**config.mk**
```make
export PLATFORM = asap7
export DESIGN_NAME = vga_frame_streamer
export DESIGN_NICKNAME = d
export VERILOG_FILES = /design/src/rtl/vga_frame_streamer.sv
export SDC_FILE = /design/constraint.sdc
export NUM_CORES = 1
export LEC_CHECK = 0
export BUFFER_PORTS_ARGS = -buffer_cell BUFx2_ASAP7_75t_R
export CORE_UTILIZATION = 60
export CORNER = TC
export CTS_CLUSTER_DIAMETER = 50
export DETAILED_ROUTE_END_ITERATION = 8
export PLACE_DENSITY = 0.94
export SLEW_MARGIN = 30
export SYNTH_ARGS = -nofsm -noshare
export SYNTH_HDL_FRONTEND = slang
export SYNTH_SLANG_ARGS = --single-unit
```
**constraint.sdc**
```tcl
# times in ps, capacitances in fF
create_clock -name clk_clk -period 1224 [get_ports clk_clk]
set_input_delay 61.2 -clock clk_clk [delete_from_list [all_inputs] [get_ports clk_clk]]
set_output_delay 61.2 -clock clk_clk [all_outputs]
set_load 2 [all_outputs]
```
**src/rtl/vga_frame_streamer.sv**
```systemverilog
// Avalon-MM burst read master that streams a framebuffer from SDRAM into the VGA
// clock-crossing FIFO, with space-checked bursts, double buffering and error flags.
module vga_frame_streamer #(
    parameter int                DATA_W     = 16,
    parameter int                ADDR_W     = 32,
    parameter int                USED_W     = 9,
    parameter int                FIFO_DEPTH = 512,
    parameter int                BURST_LEN  = 8,
    parameter int                H_RES      = 640,
    parameter int                V_RES      = 480,
    parameter logic [ADDR_W-1:0] FB0_BASE   = '0,
    parameter logic [ADDR_W-1:0] FB1_BASE   = ADDR_W'(32'h96000),
    localparam int               BC_W       = $clog2(BURST_LEN) + 1
) (
    input  logic              clk_clk,
    input  logic              reset_reset,
    input  logic              enable,
    input  logic              pll_locked,
    input  logic              buf_sel,
    output logic [ADDR_W-1:0] avm_address,
    output logic              avm_read,
    output logic [BC_W-1:0]   avm_burstcount,
    input  logic              avm_waitrequest,
    input  logic [DATA_W-1:0] avm_readdata,
    input  logic              avm_readdatavalid,
    input  logic              fifo_full,
    input  logic [USED_W-1:0] fifo_used,
    input  logic              fifo_empty,
    output logic              fifo_wr_en,
    output logic [DATA_W-1:0] fifo_data,
    output logic              cur_buf,
    output logic              frame_start,
    output logic              frame_done,
    output logic              overflow_err,
    output logic              underrun_err
);

    localparam int TOTAL = H_RES * V_RES;
    localparam int REM_W = $clog2(TOTAL + 1);
    localparam int BYTES = DATA_W / 8;

    typedef enum logic [2:0] {S_IDLE, S_CHECK, S_REQ, S_RECV, S_SETTLE} state_t;

    state_t            r_state;
    logic [ADDR_W-1:0] r_addr;
    logic [REM_W-1:0]  r_remain;
    logic [BC_W-1:0]   r_beats;
    logic [BC_W-1:0]   r_beat_cnt;
    logic              r_armed;

    logic [BC_W-1:0]   w_beats;
    logic [31:0]       w_space;
    logic              w_go;
    logic [ADDR_W-1:0] w_base;

    // A burst is only issued when the whole of it is guaranteed to fit in the FIFO.
    always_comb begin
        w_beats = (32'(r_remain) >= 32'(BURST_LEN)) ? BC_W'(BURST_LEN) : BC_W'(r_remain);
        w_space = 32'(FIFO_DEPTH) - 32'(fifo_used);
        w_go    = (w_space >= 32'(w_beats)) && !fifo_full;
        w_base  = buf_sel ? FB1_BASE : FB0_BASE;
    end

    always_ff @(posedge clk_clk) begin
        if (reset_reset) begin
            r_state        <= S_IDLE;
            r_addr         <= '0;
            r_remain       <= '0;
            r_beats        <= '0;
            r_beat_cnt     <= '0;
            r_armed        <= 1'b0;
            avm_address    <= '0;
            avm_read       <= 1'b0;
            avm_burstcount <= '0;
            fifo_wr_en     <= 1'b0;
            fifo_data      <= '0;
            cur_buf        <= 1'b0;
            frame_start    <= 1'b0;
            frame_done     <= 1'b0;
            overflow_err   <= 1'b0;
            underrun_err   <= 1'b0;
        end else begin
            fifo_wr_en  <= 1'b0;
            frame_start <= 1'b0;
            frame_done  <= 1'b0;

            if (fifo_wr_en && fifo_full)
                overflow_err <= 1'b1;
            if (r_armed && fifo_empty && r_state != S_IDLE)
                underrun_err <= 1'b1;

            case (r_state)
                S_IDLE: begin
                    if (enable && pll_locked) begin
                        cur_buf  <= buf_sel;
                        r_addr   <= w_base;
                        r_remain <= REM_W'(TOTAL);
                        r_state  <= S_CHECK;
                    end
                end
                S_CHECK: begin
                    if (!enable || !pll_locked) begin
                        r_state <= S_IDLE;
                    end else if (w_go) begin
                        avm_read       <= 1'b1;
                        avm_address    <= r_addr;
                        avm_burstcount <= w_beats;
                        r_beats        <= w_beats;
                        frame_start    <= (r_remain == REM_W'(TOTAL));
                        r_state        <= S_REQ;
                    end
                end
                S_REQ: begin
                    if (!avm_waitrequest) begin
                        avm_read   <= 1'b0;
                        r_beat_cnt <= '0;
                        r_state    <= S_RECV;
                    end
                end
                S_RECV: begin
                    if (avm_readdatavalid) begin
                        fifo_data  <= avm_readdata;
                        fifo_wr_en <= 1'b1;
                        r_beat_cnt <= r_beat_cnt + BC_W'(1);
                        if (r_beat_cnt == r_beats - BC_W'(1)) begin
                            r_addr   <= r_addr + ADDR_W'(r_beats) * ADDR_W'(BYTES);
                            r_remain <= r_remain - REM_W'(r_beats);
                            r_state  <= S_SETTLE;
                        end
                    end
                end
                S_SETTLE: begin
                    // Buffer swap is only taken at a frame boundary.
                    if (r_remain == '0) begin
                        frame_done <= 1'b1;
                        r_armed    <= 1'b1;
                        r_addr     <= w_base;
                        r_remain   <= REM_W'(TOTAL);
                        cur_buf    <= buf_sel;
                    end
                    r_state <= S_CHECK;
                end
                default: r_state <= S_IDLE;
            endcase
        end
    end

endmodule

```
* After elaboration in Yosys (flattened, before gate mapping)
Index checks and enable logic that the tools add are counted.
W data, S select, Z words.
** Word-level totals
- Output and inout bits :: 59
- Bits in registers :: 118
- Bits of input ports :: 34
- Word-level logic and storage cells :: 99
** Cells by class
- Reduce and logical (&&, ||, !) cells :: 27
- $lt $le $gt $ge :: 2
- Add/subtract/negate cells :: 5
- Equal/unequal tests :: 14
- Multiplexer cells :: 31
- Bitwise operators :: 5
** Operators by type and width (number)
- $mux W32 :: 4
- $pmux W32 S3 :: 1
- $mux W19 :: 4
- $pmux W19 S3 :: 1
- $add A32 B5 Y32 :: 1
- $ge A32 B4 Y1 :: 1
- $mux W20 :: 1
- $eq A19 B19 Y1 const B :: 1
- $ge A19 B4 Y1 const B :: 1
- $logic_not A19 Y1 :: 1
- $sub A19 B4 Y19 :: 1
- $mux W3 :: 6
- $pmux W3 S5 :: 1
- $ne A2 B2 Y1 const B :: 7
- $mux W4 :: 3
- $sub A10 B9 Y11 const A :: 1
- $reduce_and A5 Y1 :: 2
- $reduce_and A3 Y1 :: 3
- $pmux W4 S2 :: 1
- $mux W1 :: 7
- $eq A3 B2 Y1 const B :: 2
- $reduce_bool A2 Y1 :: 3
- $reduce_bool A3 Y1 :: 2
- $logic_and A1 B1 Y1 :: 5
- 15 further kinds :: 24

* Longest topological paths before layout
Gate-level depths: netlist of run 1.
- Depth in word-level cells :: 7
- Mapped depth :: 11
- Depth with buffers taken out :: 11

* Worst setup path after synthesis of run 1
Ideal clock, no wire load.
- Path kind :: register -> register
- From :: register r_beats[0]
- To :: register r_remain[17]
- Arrival time :: 432.0 ps
- Data required time :: 1207.2 ps
- Slack :: 775.1 ps
- Stages on the path, launching flop included :: 12
- Period minus slack after synthesis :: 448.9 ps
- Setup time :: 16.8 ps
- Buffers on the path :: 0
- Cells stage by stage :: DFFHQNx1 > INVx1 > NAND2x1 > FAx1 > FAx1 > FAx1 > AND4x1 > AND3x1 > AND2x2 > AND5x1 > XNOR2x2 > AND2x2
** On the way
- Cells in the longest elaborated chain, start to end :: 4
- Elaborated cells between the ends (all ways) :: 8
- Classes of those cells :: add/sub: 2; eq/ne: 2; mux: 3; reduce/logical: 1
** RTL lines
- start, declared :: RTL line 47 : logic [BC_W-1:0] r_beats;
- start signal, assigned :: RTL line 108 : r_beats <= w_beats;
- $sub A19 B4 Y19 or $sub A4 B1 Y4 (tied branches) :: RTL line 127, 125
- $mux W19 or $eq A4 B4 Y1 (tied branches) :: RTL line 125 : if (r_beat_cnt == r_beats - BC_W'(1)) begin
- $mux W19 or $ne A2 B2 Y1 (tied branches)
- $pmux W19 S3 or $reduce_and A5 Y1 (tied branches)
- end signal, assigned :: RTL line 97 : r_remain <= REM_W'(TOTAL);
- end signal, assigned :: RTL line 127 : r_remain <= r_remain - REM_W'(r_beats);
- end signal, assigned :: RTL line 138 : r_remain <= REM_W'(TOTAL);
- end, declared :: RTL line 46 : logic [REM_W-1:0] r_remain;
Several ways; a longest one is shown, not always the timed one. The select of a mux whose other input is x is not followed.
A chain may end at the register's enable or synchronous reset.

* Final worst setup path of run 1
Same ends and word-level chain as after synthesis.

==> results.yml, run 1 <==
power_and_ir_drop:
  ir_worst_vdd_mv: 1.31
  p_leak_nw: 95.4
  power_density_nw_per_um2: 4450
  p_total_mw: 0.439
yosys:
  ys.warnings.count: 1
  netlist_instances: 674
  synth_top_area_cell: "DFFHQNx1"
  yosys_register_bits: 116
  synth_nets: 713
  synth_area_leaders: "DFFHQNx1 (39%), OA211x2 (8.4%), INVx1 (5.8%)"
  ys_seq_area_frac: 0.393
  ys_types: 41
  yosysTopAreaCellShare: 0.393
  synth_area_per_cell_um2: 0.128
  synth_ff_type: "DFFHQNx1"
  netlist_area_um2: 86.2
  synthArstFlopShare: 0
floorplanning:
  rows: 44
  core-area_um2: 142
  fp.dieW_um: 14.0
  boundaryPins: 93
  start_util: 0.608
  die-height_um: 14.0
  dieArea_um2: 195
clock_network:
  clock_latency_ps: 83
  cts_setup_buffers: 0
  cts.clk_slew.worst_paths_ps: 14
  cts_resized: 0
  cts_sinks: 116
  hold_buffers: 0
  clockBufferDepth: 2
  numCtsBuffers: 17
  cts_tree: "built"
  cts-root-buf: "BUFx4"
  htreeDepth: 4
setup_path:
  cp.required_ps: 1300
  end_kind: "flip-flop"
  path_class: "reg2reg"
  crit_path_start_kind: "flip-flop"
  crit_fanout: 6
  critPathArrivalTime_ps: 567
routing:
  vias: 6582
  drc: 0
  firstDrtPassIters: 4
  via_per_inst: 7.74
  antenna_left: 0
  drt_wl_total_mm: 1.84
  routedWlPerCell_um: 2.16
  drt-initial-drc-count: 146
global_route:
  grt_first_pass_wirelength_mm: 2.93
  grt_max_degree: 69
  grt_usage: 0.117
  overflow: 0
  grt_pass1_vias: 6141
sta:
  period_share: 0.401
  holdWs_ps: 9.96
  rsz0062_at_grt: "false"
  finalSetupTns_ps: 0
  hold_violations: 0
  finalSetupViolCount: 0
  clock.fmax_mhz: 2040
  tightest_slew_ps: 213
  finalClockSkew_ps: 5.08
  drv_slew: 0
  max_slew_margin: 0.335
  worst_slack_ps: 733
  fin_crit_ps: 491
final_layout:
  drive_gt1_frac: 0.381
  area_growth_pct: 14.5
  stdcell_area_um2: 98.6
  diodes: 0
  final_nets: 789
  fill_cells: 590
placed_design:
  postPlaceCellArea_um2: 92.6
  hpwl_mm: 1.25
  port_buffers: 91
  gp_congestion: 0.579
  dp_slack_ps: 736
outcome:
  status: "complete, no violations"
hold_path:
  min_path_type: "in2reg"
flow_run:
  maxCapViolCount: 0
cells in the final DEF, fill, tap and decap left out, drive strengths merged, types with 11 or more instances in the layout:
master and instances:
AND2 28, INV 118, XNOR2 12, OA21 18
OA211 62, NAND2 27, AND4 11, DFFHQN 116
AOI21 17, AO21 48, OR4 14, OR3 50
NOR2 13, AND5 16, AND3 31, BUF 125
cell usage after synthesis (11+ instances only):
| library cell | number |
|---|---|
| XNOR2x2 | 12 |
| AOI21x1 | 17 |
| AND2x2 | 28 |
| INVx1 | 114 |
| AND5x1 | 12 |
| OR4x1 | 14 |
| OA211x2 | 62 |
| OR3x1 | 50 |
| AO21x1 | 46 |
| NOR2x1 | 11 |
| AND3x1 | 27 |
| OA21x2 | 18 |
| BUFx2 | 28 |
| DFFHQNx1 | 116 |
| NAND2x1 | 26 |
report_power, final:
group	internal (mW)	total [mW]	leakage (nW)	switching (mW)
Combinational	0.0626	0.149	61.5	0.0866
Clock	0.0925	0.139	8.41	0.0469
Sequential	0.137	0.151	25.5	0.0137
Total	0.292	0.439	95.4	0.147
layer usage:
metal  up-vias  GRT usage  routed length, µm
M5           0     0.0386                 72
M4          93     0.0351                197
M2        3488      0.233                578
M6           0          0                  0
M3         534      0.256                986
M1        2467          -                  -
M7           -          0                  0
path summary, 6_finish.rpt:
path                            slack [ps]      endpoint            start  depth (start not counted)
worst max-delay path                   733  r_remain[17]       r_beats[0]                         11
worst max register to register         733  r_remain[17]       r_beats[0]                         11
worst min-delay path                    10  fifo_data[2]  avm_readdata[2]                          2
worst min register to register          54  underrun_err     underrun_err                          1
logic make-up after synthesis:
kind of cell / Yosys count / share of synthesized area
AO/OA/AOI/OAI: 171 / 0.227
XOR/XNOR: 15 / 0.0279
other: 1 / 0.000508
adder cells (fa/ha/maj): 7 / 0.0149
buffers and inverters: 155 / 0.0968
AND/OR/NAND/NOR: 209 / 0.240
flip-flops: 116 / 0.393
final cells by class:
class                      instances  area (µm²)  share of cell area
tap                               88        2.57              0.0260
clock inverter                     4       0.292             0.00296
clock buffer                      27        5.44              0.0551
inverter                         114        5.00              0.0507
sequential                       116        33.8               0.343
timing repair buffer              98        7.54              0.0764
multi-input combinational        402        43.9               0.445
tie                                1      0.0437            0.000443
state kept, by name, summed over array words and instances, names as in the netlist:
register and cells:
r_state 3, cur_buf 1, avm_read 1, fifo_data 16, avm_address 31, r_remain 19, r_beats 4, frame_start 1
r_beat_cnt 4, underrun_err 1, r_addr 31, fifo_wr_en 1, r_armed 1, overflow_err 1, frame_done 1
stage by stage:
step / std cells / utilization
2_1_floorplan: 674 / -
3_3_place_gp: 814 / 0.650
4_1_cts: 848 / 0.694
5_1_grt: 850 / 0.696
6_report: 850 / 0.696
3_5_place_dp: 817 / 0.653
critical path, stage by stage (launching register included):
cell      delay [ps]
DFFHQNx1          74
INVx1             32
NAND2x1           17
FAx1              33
FAx1              35
FAx1              48
AND4x1            60
AND3x1            46
AND2x2            33
AND5x1            47
XNOR2x2           38
AND2x2            19
(Power assumes the default switching activity.)
==> run 2: changes to the inputs <==
ABC_AREA = 1   (was default)
CORE_UTILIZATION = 59   (was 60)
PLACE_DENSITY = 0.92   (was 0.94)
clock period = 500 ps   (was 1224 ps; I/O delays follow)
==> run 2 against run 1 <==
Net effect: sequential share of layout area is 5.3 points lower; count of clock-buffer cells in the layout is the same; first-iteration DRC count rose by 21%; total power is 130% higher; non-clock buffer count is 59 higher; critical path type unchanged; clock power is 130% higher; synthesized cell count grew 21%; global-route usage fell by 0.91 points; die area rose by 16%.
==> results.yml, run 2 <==
clock_network:
  cts.clk_slew.worst_paths_ps: 14
  cts_setup_buffers: 0
  clock_latency_ps: 84
  htreeDepth: 4
  clockBufferDepth: 2
  cts-root-buf: "BUFx4"
  cts_resized: 0
  cts_tree: "built"
  numCtsBuffers: 17
  hold_buffers: 57
  cts_sinks: 116
yosys:
  synthSimpleGateAreaFrac: 0.315
  ys_types: 39
  synth_area_leaders: "DFFHQNx1 (34%), INVx1 (6.1%), AOI21x1 (5.5%)"
  synth_comb_area_leader: "simple AND/OR/NAND/NOR gates"
  synthAdderAreaFrac: 0.0102
  yosysTopAreaCellShare: 0.337
  synth_xor_area_frac: 0.0368
  synth_nets: 856
  synth-compound-area-share: 0.200
  synth_top_area_cell: "DFFHQNx1"
  ys.warnings.count: 1
  yosys_register_bits: 116
  synth_most_common_cell: "INVx1"
  synthArstFlopShare: 0
  netlist_area_um2: 100
  synth_commonest_cells: "INVx1 (139), DFFHQNx1 (116), NAND2x1 (58)"
  netlist_instances: 817
  synth_ff_type: "DFFHQNx1"
  ys_seq_area_frac: 0.337
  synth_area_per_cell_um2: 0.123
global_route:
  use_m2: 0.225
  grt_max_degree: 69
  grt_usage: 0.108
  busiest_layer: "M2"
  use_m4: 0.0449
  overflow: 0
  grt_pass1_vias: 6938
  grt_first_pass_wirelength_mm: 3.19
  grt.m3_usage: 0.222
sta:
  rsz0062_at_grt: "false"
  finalSetupTns_ps: 0
  fin_crit_ps: 474
  holdWs_ps: 5.21
  tightest_slew_ps: 166
  clock.fmax_mhz: 2110
  max_slew_margin: 0.480
  drv_slew: 0
  finalSetupViolCount: 0
  hold_violations: 0
  finalClockSkew_ps: 5.56
  period_share: 0.947
routing:
  drt_wl_total_mm: 1.93
  via_per_inst: 6.64
  drc: 0
  antenna_left: 0
  drt-initial-drc-count: 176
  vias: 7076
  routedWlPerCell_um: 1.81
  firstDrtPassIters: 4
placed_design:
  gp_congestion: 0.550
  hpwl_mm: 1.25
  dp.cells: 977
  port_buffers: 91
  postPlaceCellArea_um2: 107
setup_path:
  crit_path_start_kind: "flip-flop"
  path_class: "reg2reg"
  end_kind: "flip-flop"
  critPathArrivalTime_ps: 538
  cp.required_ps: 565
  crit_fanout: 5
final_layout:
  utilization: 0.693
  area_growth_pct: 16.4
  stdcell_area_um2: 117
  final_cell_mix: "BUFx2 (149), INVx1 (138), DFFHQNx1 (116), NAND2x1 (58)"
  layout_commonest_cell: "BUFx2"
  diodes: 0
  final_nets: 996
  final_cells: 1066
  reg.largest.list: "avm_address: 31 flops, r_addr: 31 flops, r_remain: 19 flops"
  drive_gt1_frac: 0.382
floorplanning:
  boundaryPins: 93
  die-height_um: 15.0
  start_util: 0.595
  dieArea_um2: 226
  core-area_um2: 169
  rows: 48
  fp.dieW_um: 15.0
outcome:
  status: "complete, no violations"
power_and_ir_drop:
  p_leak_nw: 112
  ir_worst_vdd_mv: 3.59
  power_density_nw_per_um2: 8780
hold_path:
  min_path_type: "in2reg"
flow_run:
  maxCapViolCount: 0
[run 2: cell count changes after synthesis, sizes merged, moves of 27 or more]
cell   before  now
AND2       28   55
INV       114  146
NAND2      27   70
OA211      62    1
NOR2       13   80
OR3        50   22
OA21       18   52
OAI21      10   43
AOI21      17   47
[run 2: worst paths after layout]
path,startpoint,to,cells after the start,slack [ps]
max reg2reg,r_beats[0],r_remain[14],13,26
min,fifo_full,r_state[2],4,5
min reg2reg,avm_read,avm_read,1,54
max,r_beats[0],r_remain[14],13,26
[run 2: layer usage]
metal / wire length, µm / vias to the layer above
M7: 0 / -
M6: 0 / 0
M5: 56 / 0
M4: 234 / 70
M3: 958 / 443
M2: 676 / 3700
M1: - / 2863
[run 2: report_power, final]
| group | total, mW | internal, mW | switching (mW) |
|---|---|---|---|
| clock network | 0.320 | 0.203 | 0.117 |
| logic | 0.356 | 0.131 | 0.225 |
| registers | 0.349 | 0.322 | 0.0265 |
| total | 1.03 | 0.657 | 0.368 |
[run 2: area by class of cell]
cell class | instances | area [µm²]
clock buffers | 27 | 4.99
clock inverters | 5 | 0.365
fillers | 746 | 51.9
inverters | 146 | 6.53
multi-input cells | 518 | 56.4
flip-flops and latches | 116 | 33.8
well taps | 96 | 2.80
tie cells | 1 | 0.0437
repair buffers | 157 | 11.8
[run 2: cells by family (layout without fill, tap and decap cells)]
kind of cell / Yosys count / in the layout
buffers and inverters: 182 / 335
xor gates and xnor gates: 23 / 23
and+or+nand+nor: 309 / 309
adders and majority gates: 5 / 5
DFF: 116 / 116
AOI/OAI and AO/OA: 181 / 181
other: 1 / 1
[run 2: through the flow]
stage / total power, mW / setup WS, ps
after floorplan: 0.672 / 47.5
after global placement: 0.695 / 43.2
after detailed placement: 0.700 / 31.9
after CTS: 1.02 / 26.5
after global routing: 1.05 / 6.30
final: 1.03 / 26.3
[run 2: worst max-delay path, cell delays in order, from the launching register on]
cell and delay, ps:
DFFHQNx1 74, INVx3 23, NAND2x1 15, FAx1 30, FAx1 34, FAx1 43, AND2x2 36, INVx1 18
NOR2x1 26, AND4x1 40, AND4x1 42, XOR2x2 31, OR3x1 28, AOI21x1 13
==> run 3: changes to the inputs <==
CAP_MARGIN = 10   (was default)
CTS_CLUSTER_SIZE = 12   (was default)
PLACE_DENSITY = 0.82   (was 0.92)
==> run 3 against run 2 <==
Net effect: clock skew is 0.99 ps higher; combinational power hardly changed; global-route usage is 0.71 points lower; via count is 2.3% lower.
==> results.yml, run 3 (synthesized netlist as in run 2, its figures left out) <==
setup_path:
  r2r_cells: 13
  cp.required_ps: 565
  crit_path_start_kind: "flip-flop"
  path_class: "reg2reg"
  crit_fanout: 5
  end_kind: "flip-flop"
  critPathArrivalTime_ps: 541
clock_network:
  htreeDepth: 4
  cts_sinks: 116
  cts_resized: 0
  clock_latency_ps: 85
  cts_setup_buffers: 0
  cts_tree: "built"
  clockBufferDepth: 2
  numCtsBuffers: 17
  cts-root-buf: "BUFx4"
  hold_buffers: 57
  cts.clk_slew.worst_paths_ps: 15
final_layout:
  multi_input_area_um2: 56.4
  stdcell_area_um2: 118
  reg.largest.list: "avm_address: 31 flops, r_addr: 31 flops, r_remain: 19 flops"
  drive_gt1_frac: 0.386
  final_cell_mix: "BUFx2 (152), INVx1 (138), DFFHQNx1 (116), NAND2x1 (58)"
  layout_commonest_cell: "BUFx2"
  area_growth_pct: 18.1
  regArea_um2: 33.8
  diodes: 0
  fill_cells: 818
  final_nets: 1001
global_route:
  grt_usage: 0.101
  grt_first_pass_wirelength_mm: 3.01
  grt_pass1_vias: 6791
  grt_max_degree: 69
  overflow: 0
power_and_ir_drop:
  p_leak_nw: 114
  ir_worst_vdd_mv: 3.60
  power_density_nw_per_um2: 9130
placed_design:
  gp_congestion: 0.543
  hpwl_mm: 1.22
  port_buffers: 91
  postPlaceCellArea_um2: 107
sta:
  period_share: 0.952
  finalSetupViolCount: 0
  rsz0062_at_grt: "false"
  hold_violations: 0
  drv_slew: 0
  clock.fmax_mhz: 2100
  max_slew_margin: 0.387
  tightest_slew_ps: 196
  fin_crit_ps: 476
  finalClockSkew_ps: 6.55
  finalSetupTns_ps: 0
hold_path:
  whs_path_depth: 4
  min_path_type: "in2reg"
flow_run:
  maxCapViolCount: 0
routing:
  vias: 6913
  drt-initial-drc-count: 91
  routedWlPerCell_um: 1.67
  drc: 0
  firstDrtPassIters: 6
  via_per_inst: 6.45
  antenna_left: 0
  drt_wl_total_mm: 1.79
floorplanning:
  start_util: 0.595
  core-area_um2: 169
  boundaryPins: 93
  rows: 48
  die-height_um: 15.0
  fp.dieW_um: 15.0
  dieArea_um2: 226
outcome:
  status: "complete, no violations"
[run 3: cell count changes in the layout (fill, tap and decap cells not counted)]
cell / change
INVx3: -1
BUFx12f: +1
BUFx10: +1
BUFx2: +3
BUFx24: +3
INVx5: +2
BUFx4f: -5
BUFx6f: +1
[run 3: final cells by class]
type	count	area share
Tie cell	1	0.000369
Clock buffer	26	0.0500
Inverter	146	0.0551
Multi-Input combinational cell	518	0.476
Clock inverter	6	0.00418
Tap cell	96	0.0236
Sequential cell	116	0.285
Timing Repair Buffer	162	0.105
[run 3: stage by stage]
| stage | util | hold WS (ps) | power, mW | std cells | worst slack, ps |
|---|---|---|---|---|---|
| detailed placement | 0.636 | 51.9 | 0.701 | 977 | 29.8 |
| CTS | 0.698 | 0.0447 | 1.08 | 1066 | 24.6 |
| global placement | 0.636 | 52.1 | 0.699 | 977 | 41.5 |
| global route | 0.703 | 1.56 | 1.11 | 1071 | 3.70 |
| floorplan | - | 27.6 | 0.672 | 817 | 47.5 |
| finish | 0.703 | 3.78 | 1.08 | 1071 | 24.2 |
[run 3: critical path: stages (launching register included)]
cell,delay [ps]
DFFHQNx1,74
INVx3,23
NAND2x1,15
FAx1,30
FAx1,35
FAx1,44
AND2x2,37
INVx1,17
NOR2x1,25
AND4x1,41
AND4x1,42
XOR2x2,31
OR3x1,28
AOI21x1,12
[run 3: worst paths after layout]
check	startpoint	to	slack, ps
worst max register to register	r_beats[0]	r_remain[14]	24
worst min register to register	avm_read	avm_read	54
worst max-delay path	r_beats[0]	r_remain[14]	24
worst min-delay path	reset_reset	underrun_err	4
[run 3: report_power, final]
| part | internal (mW) | switching, mW |
|---|---|---|
| Clock | 0.255 | 0.124 |
| Combinational | 0.134 | 0.221 |
| Sequential | 0.322 | 0.0258 |
[run 3: per-layer routing]
metal / track usage / vias up / wire length (µm)
M2: 0.220 / 3640 / 667
M5: 0.0283 / 0 / 45
M4: 0.0426 / 62 / 190
M6: 0 / 0 / 0
M7: 0 / - / 0
M3: 0.200 / 338 / 883
M1: - / 2873 / -
